## src/rtl/led_7seg_out_periph_pkg.sv

```systemverilog
`default_nettype none
// ============================================================================
// Package : periph_out_pkg
// Brief   : Shared types and constants for the LED / 7-segment output
//           peripheral: register address map, scan digit states, blank
//           pattern and the active-low hex segment table.
// Revision: 1.0 - initial release
// ============================================================================
package periph_out_pkg;

  // Register address map; address 3 is unmapped.
  typedef enum logic [1:0] {
    ADDR_LED  = 2'd0,
    ADDR_HEX  = 2'd1,
    ADDR_CTRL = 2'd2
  } addr_e;

  // Scan states are the digit indices themselves. Only DIG0..DIG(N-1) are
  // visited for a given digit count.
  typedef enum logic [2:0] {
    DIG0 = 3'd0,
    DIG1 = 3'd1,
    DIG2 = 3'd2,
    DIG3 = 3'd3,
    DIG4 = 3'd4,
    DIG5 = 3'd5,
    DIG6 = 3'd6,
    DIG7 = 3'd7
  } dig_e;

  // All segments off (active low), bit order {g,f,e,d,c,b,a}.
  localparam logic [6:0] SEG_BLANK = 7'h7F;

  // Active-low segment patterns for 0-9, A, b, C, d, E, F.
  localparam logic [6:0] c_seg_table [16] = '{
    7'h40, 7'h79, 7'h24, 7'h30, 7'h19, 7'h12, 7'h02, 7'h78,
    7'h00, 7'h10, 7'h08, 7'h03, 7'h46, 7'h21, 7'h06, 7'h0E
  };

  function automatic logic [6:0] hex_to_seg(input logic [3:0] nibble);
    return c_seg_table[nibble];
  endfunction

endpackage
`default_nettype wire

```

## src/rtl/led_7seg_out_periph_if.sv

```systemverilog
`default_nettype none
// ============================================================================
// Interface: led_7seg_out_periph_if
// Brief    : CPU peripheral bus slice for the output peripheral.
//            we_i   - write strobe, one cycle per write
//            addr_i - register select (0=LED, 1=HEX, 2=CTRL, 3=unmapped)
//            data_i - write data
//            data_o - registered readback of the register at addr_i
//            master: the CPU side; slave: the peripheral.
// Revision : 1.0 - initial release
// ============================================================================
interface led_7seg_out_periph_if;
  logic        we_i;
  logic [1:0]  addr_i;
  logic [31:0] data_i;
  logic [31:0] data_o;

  modport master (
    output we_i,
    output addr_i,
    output data_i,
    input  data_o
  );

  modport slave (
    input  we_i,
    input  addr_i,
    input  data_i,
    output data_o
  );
endinterface
`default_nettype wire

```

## src/rtl/led_7seg_out_periph_hex7seg_dec.sv

```systemverilog
`default_nettype none
// ============================================================================
// Module  : hex7seg_dec
// Brief   : Purely combinational hex nibble to active-low 7-segment decoder.
//           i_nibble - 4-bit value 0..F
//           o_seg    - segments {g,f,e,d,c,b,a}, active low
// Revision: 1.0 - initial release
// ============================================================================
module hex7seg_dec
  import periph_out_pkg::*;
(
  input  wire logic [3:0] i_nibble,
  output logic      [6:0] o_seg
);

  assign o_seg = hex_to_seg(i_nibble);

endmodule
`default_nettype wire

```

## src/rtl/led_7seg_out_periph.sv

```systemverilog
`default_nettype none
// ============================================================================
// Module  : led_7seg_out_periph
// Brief   : Memory-mapped output peripheral. Holds an LED register, a hex
//           value for a multiplexed 7-segment display and a control word
//           (digit enable mask in [7:0], decimal point mask in [15:8]).
//           A refresh counter steps the digit index; display outputs are
//           registered from the current index, so they lag it by one cycle.
// Ports   : clk_i  - system clock
//           rst_i  - synchronous active-high reset
//           bus    - peripheral bus (slave modport): we_i/addr_i/data_i/data_o
//           led_o  - LED drive, active high
//           an_o   - digit anodes, active low, one-hot
//           seg_o  - segments {g,f,e,d,c,b,a}, active low
//           dp_o   - decimal point, active low
// Revision: 1.0 - initial release
// ============================================================================
module led_7seg_out_periph
  import periph_out_pkg::*;
#(
  parameter int REFRESH_DIV = 100_000,
  parameter int N_DIGITS    = 4
) (
  input  wire logic                clk_i,
  input  wire logic                rst_i,
  led_7seg_out_periph_if.slave     bus,
  output logic [15:0]              led_o,
  output logic [N_DIGITS-1:0]      an_o,
  output logic [6:0]               seg_o,
  output logic                     dp_o
);

  localparam int                 c_cnt_w    = (REFRESH_DIV > 1) ? $clog2(REFRESH_DIV) : 1;
  localparam logic [c_cnt_w-1:0] c_cnt_last = c_cnt_w'(REFRESH_DIV - 1);
  localparam int                 c_hex_w    = 4 * N_DIGITS;
  localparam dig_e               c_dig_last = dig_e'(3'(N_DIGITS - 1));

  logic [15:0]          r_led;
  logic [c_hex_w-1:0]   r_hex;
  logic [N_DIGITS-1:0]  r_en;
  logic [N_DIGITS-1:0]  r_dpm;
  logic [31:0]          r_rdata;
  logic [c_cnt_w-1:0]   r_cnt;
  dig_e                 r_idx;
  logic [N_DIGITS-1:0]  r_an;
  logic [6:0]           r_seg;
  logic                 r_dp;

  // Masks widened to 8 bits so they can be indexed by the 3-bit digit index
  // for any legal digit count.
  logic [7:0]  w_en8;
  logic [7:0]  w_dp8;
  logic [7:0]  w_an8;
  logic [31:0] w_hex32;
  logic [3:0]  w_nibble;
  logic [6:0]  w_seg;
  logic [31:0] w_rdata;
  logic        w_unused;

  assign w_en8    = 8'(r_en);
  assign w_dp8    = 8'(r_dpm);
  assign w_an8    = ~(8'd1 << r_idx);
  assign w_hex32  = 32'(r_hex);
  assign w_nibble = w_hex32[{r_idx, 2'b00} +: 4];
  assign w_unused = ^bus.data_i;

  hex7seg_dec u_dec (
    .i_nibble (w_nibble),
    .o_seg    (w_seg)
  );

  always_comb begin
    w_rdata = '0;
    case (bus.addr_i)
      ADDR_LED:  w_rdata = {16'h0000, r_led};
      ADDR_HEX:  w_rdata = w_hex32;
      ADDR_CTRL: w_rdata = {16'h0000, w_dp8, w_en8};
      default:   w_rdata = '0;
    endcase
  end

  // Registers, refresh counter, scan state and output registers. The read
  // mux samples pre-write register values, so a same-cycle write and read of
  // one address returns the old value.
  always_ff @(posedge clk_i) begin
    if (rst_i) begin
      r_led   <= '0;
      r_hex   <= '0;
      r_en    <= '0;
      r_dpm   <= '0;
      r_rdata <= '0;
      r_cnt   <= '0;
      r_idx   <= DIG0;
      r_an    <= '1;
      r_seg   <= SEG_BLANK;
      r_dp    <= 1'b1;
    end else begin
      if (bus.we_i) begin
        case (bus.addr_i)
          ADDR_LED:  r_led <= bus.data_i[15:0];
          ADDR_HEX:  r_hex <= bus.data_i[c_hex_w-1:0];
          ADDR_CTRL: begin
            r_en  <= bus.data_i[N_DIGITS-1:0];
            r_dpm <= bus.data_i[8 +: N_DIGITS];
          end
          default: ;
        endcase
      end

      r_rdata <= w_rdata;

      if (r_cnt == c_cnt_last) begin
        r_cnt <= '0;
        r_idx <= (r_idx == c_dig_last) ? DIG0 : dig_e'(r_idx + 3'd1);
      end else begin
        r_cnt <= r_cnt + c_cnt_w'(1);
      end

      if (w_en8[r_idx]) begin
        r_an  <= w_an8[N_DIGITS-1:0];
        r_seg <= w_seg;
        r_dp  <= ~w_dp8[r_idx];
      end else begin
        r_an  <= '1;
        r_seg <= SEG_BLANK;
        r_dp  <= 1'b1;
      end
    end
  end

  assign led_o       = r_led;
  assign an_o        = r_an;
  assign seg_o       = r_seg;
  assign dp_o        = r_dp;
  assign bus.data_o  = r_rdata;

endmodule
`default_nettype wire
```

## src/flat_wrapper.sv

```systemverilog
// flat-port wrapper written by rule: the top's interface ports become plain ports
module led_7seg_out_periph_flat import periph_out_pkg::*;
#(
  parameter int REFRESH_DIV = 100_000,
  parameter int N_DIGITS    = 4
)
  (clk_i, rst_i, led_o, an_o, seg_o, dp_o, bus_we_i, bus_addr_i, bus_data_i, bus_data_o);
  led_7seg_out_periph_if bus_i ();
  input  wire logic clk_i;
  input  wire logic rst_i;
  output logic [15:0] led_o;
  output logic [N_DIGITS-1:0] an_o;
  output logic [6:0] seg_o;
  output logic dp_o;
  input wire logic [$bits(bus_i.we_i)-1:0] bus_we_i;
  input wire logic [$bits(bus_i.addr_i)-1:0] bus_addr_i;
  input wire logic [$bits(bus_i.data_i)-1:0] bus_data_i;
  output wire logic [$bits(bus_i.data_o)-1:0] bus_data_o;
  assign bus_i.we_i = bus_we_i;
  assign bus_i.addr_i = bus_addr_i;
  assign bus_i.data_i = bus_data_i;
  assign bus_data_o = bus_i.data_o;
  led_7seg_out_periph #(.REFRESH_DIV(REFRESH_DIV), .N_DIGITS(N_DIGITS)) u_core (.clk_i(clk_i), .rst_i(rst_i), .bus(bus_i), .led_o(led_o), .an_o(an_o), .seg_o(seg_o), .dp_o(dp_o));
endmodule
```

## config.mk

```make
export PLATFORM = asap7
export DESIGN_NAME = led_7seg_out_periph_flat
export DESIGN_NICKNAME = d
export VERILOG_FILES = /design/src/rtl/led_7seg_out_periph_pkg.sv /design/src/rtl/led_7seg_out_periph_if.sv /design/src/rtl/led_7seg_out_periph_hex7seg_dec.sv /design/src/rtl/led_7seg_out_periph.sv /design/src/flat_wrapper.sv
export SDC_FILE = /design/constraint.sdc
export NUM_CORES = 1
export LEC_CHECK = 0
export ABC_CLOCK_PERIOD_IN_PS = 320
export BUFFER_PORTS_ARGS = -buffer_cell BUFx2_ASAP7_75t_R
export CAP_MARGIN = 20
export CORE_UTILIZATION = 56
export CORNER = TC
export CTS_CLUSTER_DIAMETER = 5
export CTS_CLUSTER_SIZE = 24
export DETAILED_ROUTE_END_ITERATION = 16
export PLACE_DENSITY = 0.91
export SETUP_SLACK_MARGIN = 50.0
export SLEW_MARGIN = 40
export SYNTH_ARGS = -nofsm -noshare
export SYNTH_HDL_FRONTEND = slang
export SYNTH_SLANG_ARGS = --single-unit
```

## constraint.sdc

```tcl
# times in ps, capacitances in fF
create_clock -name clk_i -period 320 [get_ports clk_i]
set_clock_uncertainty 10 [all_clocks]
set_input_delay 16 -clock clk_i [delete_from_list [all_inputs] [get_ports clk_i]]
set_output_delay 16 -clock clk_i [all_outputs]
set_load 2 [all_outputs]
```

==> key figures <==
Logic synthesis
  – Dominant cells by area after synthesis: DFFHQNx1 42%, OA211x2 11%, NAND2x1 9.5%, AND2x2 4.6%, INVx1 4.2%
  – Post-Syn Instances: roughly 460
  – Yosys reg bits: 88
  – Primary FF master, synth: DFFHQNx1
  – Post-synth top area cell: DFFHQNx1
  – Ys async rst share: 0%
  – Sequential share of the synthesized area: 42.1%
  – Synth Area per Inst: roughly 0.13 um2
  – Synth warn: 1
  – Yosys cell types: 34
  – Area share of the largest cell type after synthesis: between 40% and 50%
  – Synthesized cell area: about 60 um2

Die
  – Die Footprint: 155 um2
  – Core area: about 110 um2
  – Initial Util: between 50% and 60%
  – Die H: 12.4 um
  – Die Wd: between 10 and 15 um
  – Row count: 38
  – Boundary Pins: 97

Placed design
  – Port Buf Inserts: 64
  – DP Wirelength: 777 um
  – Placement Cell Area: between 60 and 70 um2
  – Dpl cells: slightly below 600
  – Placer Congestion: 0.552

Clock tree
  – CTS clk-pin slew, worst paths: roughly 41 ps
  – Num CTS Buffers: 9
  – H-tree depth: 3
  – Clock Tree Root: BUFx2
  – Clock Path Buffers: 2
  – CTS tree: done
  – Clock latency on the worst-skew pair: roughly 70 ps
  – Clk sinks: a little under 90

Timing
  – Slew Viols, Final: 0
  – Achievable Freq: roughly 3500 MHz
  – Time the worst path needs with I/O delays and setup: slightly below 300 ps
  – Hold Fails Final Rpt: 0
  – Setup violations, final: 0
  – Setup TNS Final: 0 ps
  – Worst-Margin Slew: between 100 and 150 ps
  – Fraction of the cycle the final worst path needs: between 90 and 100%
  – RSZ-0062 raised after global routing: true
  – Relative slew slack: between 50% and 60%

Finish
  – Layout Nets: roughly 650
  – # diodes: 0
  – Finished Layout Cells: about 700
  – Share of cells above drive strength 1: between 40% and 50%
  – Fillcell total: ~460
  – Multi-input gate area: 29.6 um2
  – Syn-to-layout area delta: 23.9%
  – Register Area: between 20 and 30 um2
  – Fin area: ~76 um2

Global route
  – Gr busiest metal: M2
  – Largest net degree at the start of global routing: between 50 and 60
  – First-pass GRT wire length: 1.93 mm
  – M4 usage: 3.29%
  – Vias in the first global route: about 4.3k
  – Congestion Overflow GR: 0
  – GRT M2 Usage: 20.3%
  – M3 global-route usage: 20.1%
  – GRT Resource Usage Total: about a tenth

Drt
  – Drt first pass iters: 4
  – M3 WL: just over 600 um
  – WL M2: around 420 um
  – DR WL/cell: roughly 1.7 um
  – Via density: 6.48
  – Post-DRT Antenna Nets: 0
  – DR vias: roughly 4.5k
  – Routed WL: 1.21 mm
  – Routed length on M4: 124 um
  – Initial DRC Count: slightly below 100
  – DR DRC count: 0

Pwr
  – Worst vdd ir: between 3 and 4 mV
  – Cell Pwr Density: around 8300 mW/mm2
  – Static Leakage: between 0.07 and 0.08 uW

Critical path
  – Worst setup path class: reg -> reg
  – WP data required: ~380 ps
  – Crit path launch type: flop
  – CP Max Fanout: 5
  – Setup crit end kind: flop
  – CP arrival: about 350 ps

Outcome
  – Status: finished, final reports clean

Worst hold path
  – Worst hold-check path type: in -> reg

Flow run
  – Max-cap violation count: 0
[layout by cell type, fill, tap and decap left out, types with 16 or more instances in the layout]
| cell | instances |
|---|---|
| TIELOx1 | 16 |
| DFFHQNx1 | 87 |
| AND3x1 | 18 |
| AO21x1 | 16 |
| BUFx2 | 142 |
| AND2x2 | 28 |
| INVx1 | 58 |
| NAND2x1 | 64 |
| OA211x2 | 58 |
| BUFx3 | 34 |
[path summary, 6_finish.rpt]
path                            depth (start not counted)                   end  slack (ps)            start
worst min-delay path                                    5  u_core.bus.data_o[0]           9    bus_addr_i[1]
worst max register to register                          6       u_core.seg_o[2]          31  u_core.r_idx[1]
worst min register to register                          1       u_core.r_idx[2]          49  u_core.r_idx[2]
worst max-delay path                                    6       u_core.seg_o[2]          31  u_core.r_idx[1]
[synth_stat cells, types with 2 or more instances]
master	instances
NOR2x1	6
OA211x2	58
XOR2x2	2
OR4x1	4
OR3x1	11
AOI22x1	3
AO211x2	10
DFFHQNx1	88
BUFx3	6
INVx1	58
AND4x1	5
OAI21x1	4
OR5x1	4
AOI211x1	5
NAND2x1	66
OR2x2	7
XNOR2x2	2
AND2x2	32
INVx2	2
OAI22x1	8
AO21x1	16
NOR3x1	3
AND3x1	18
BUFx2	34
[metrics by stage]
| step | hold slack [ps] | utilization [%] | worst slack, ps | power [uW] |
|---|---|---|---|---|
| global route | 2.74 | 71.0 | 26.7 | 642 |
| floorplan | 25.4 | - | 38.5 | 430 |
| CTS | 6.54 | 70.2 | 33.3 | 621 |
| detailed placement | 39.8 | 62.0 | 17.5 | 445 |
| finish | 8.58 | 71.0 | 31.2 | 626 |
| global placement | 39.2 | 62.0 | 24.6 | 443 |
[critical path, cell delays in order (launching register included)]
cell and delay, ps:
DFFHQNx2 82, BUFx6f 27, NAND2x2 8, OA211x2 46, OR2x6 31, OA211x2 35
OR5x1 48
[state kept, by name, summed over array words and instances, names as in the netlist]
name	count
u_core.r_idx	3
u_core.bus.data_o	16
u_core.led_o	16
u_core.r_en	4
u_core.dp_o	1
u_core.r_cnt	17
u_core.seg_o	7
u_core.r_dpm	4
u_core.an_o	4
u_core.r_hex	16
[layout make-up]
class | count | share of cell area, %
clock buffer | 15 | 1.85
clock inverter | 1 | 0.0965
inverter | 60 | 3.57
multi-input combinational | 271 | 39.2
sequential | 88 | 34.0
tap | 76 | 2.93
tie | 16 | 0.926
timing repair buffer | 170 | 17.4
[routing by layer]
| layer | vias to the layer above | share of wire, % |
|---|---|---|
| M4 | 59 | 10 |
| M7 | - | 0 |
| M2 | 2348 | 35 |
| M1 | 1837 | - |
| M3 | 272 | 51 |
| M5 | 0 | 4.1 |
| M6 | 0 | 0 |
[report_power, final]
| part | internal, uW | switching (uW) | total [uW] |
|---|---|---|---|
| registers | 338 | 10.8 | 349 |
| clock network | 68.1 | 107 | 175 |
| logic | 53.9 | 48.2 | 102 |
[logic make-up after synthesis]
kind of cell	Yosys count	share of synthesized area (%)
buffers and inverters	102	9.95
other	1	0.0717
AND/OR/NAND/NOR	160	24.1
adder cells (fa/ha/maj)	1	0.215
flip-flops	88	42.1
AO/OA/AOI/OAI	106	22.5
XOR/XNOR	4	1.05
[what timing repair did]
item | in CTS | in global routing
setup buffers | 20 | 9
pin swaps | 20 | 13
hold buffers | 68 | 0
gates cloned | 1 | 0
endpoints found under the hold margin | 66 | 0
endpoints found under the setup margin | 24 | 19
resized for setup | 10 | 4
Note: power is estimated with default switching activity, not from simulation.
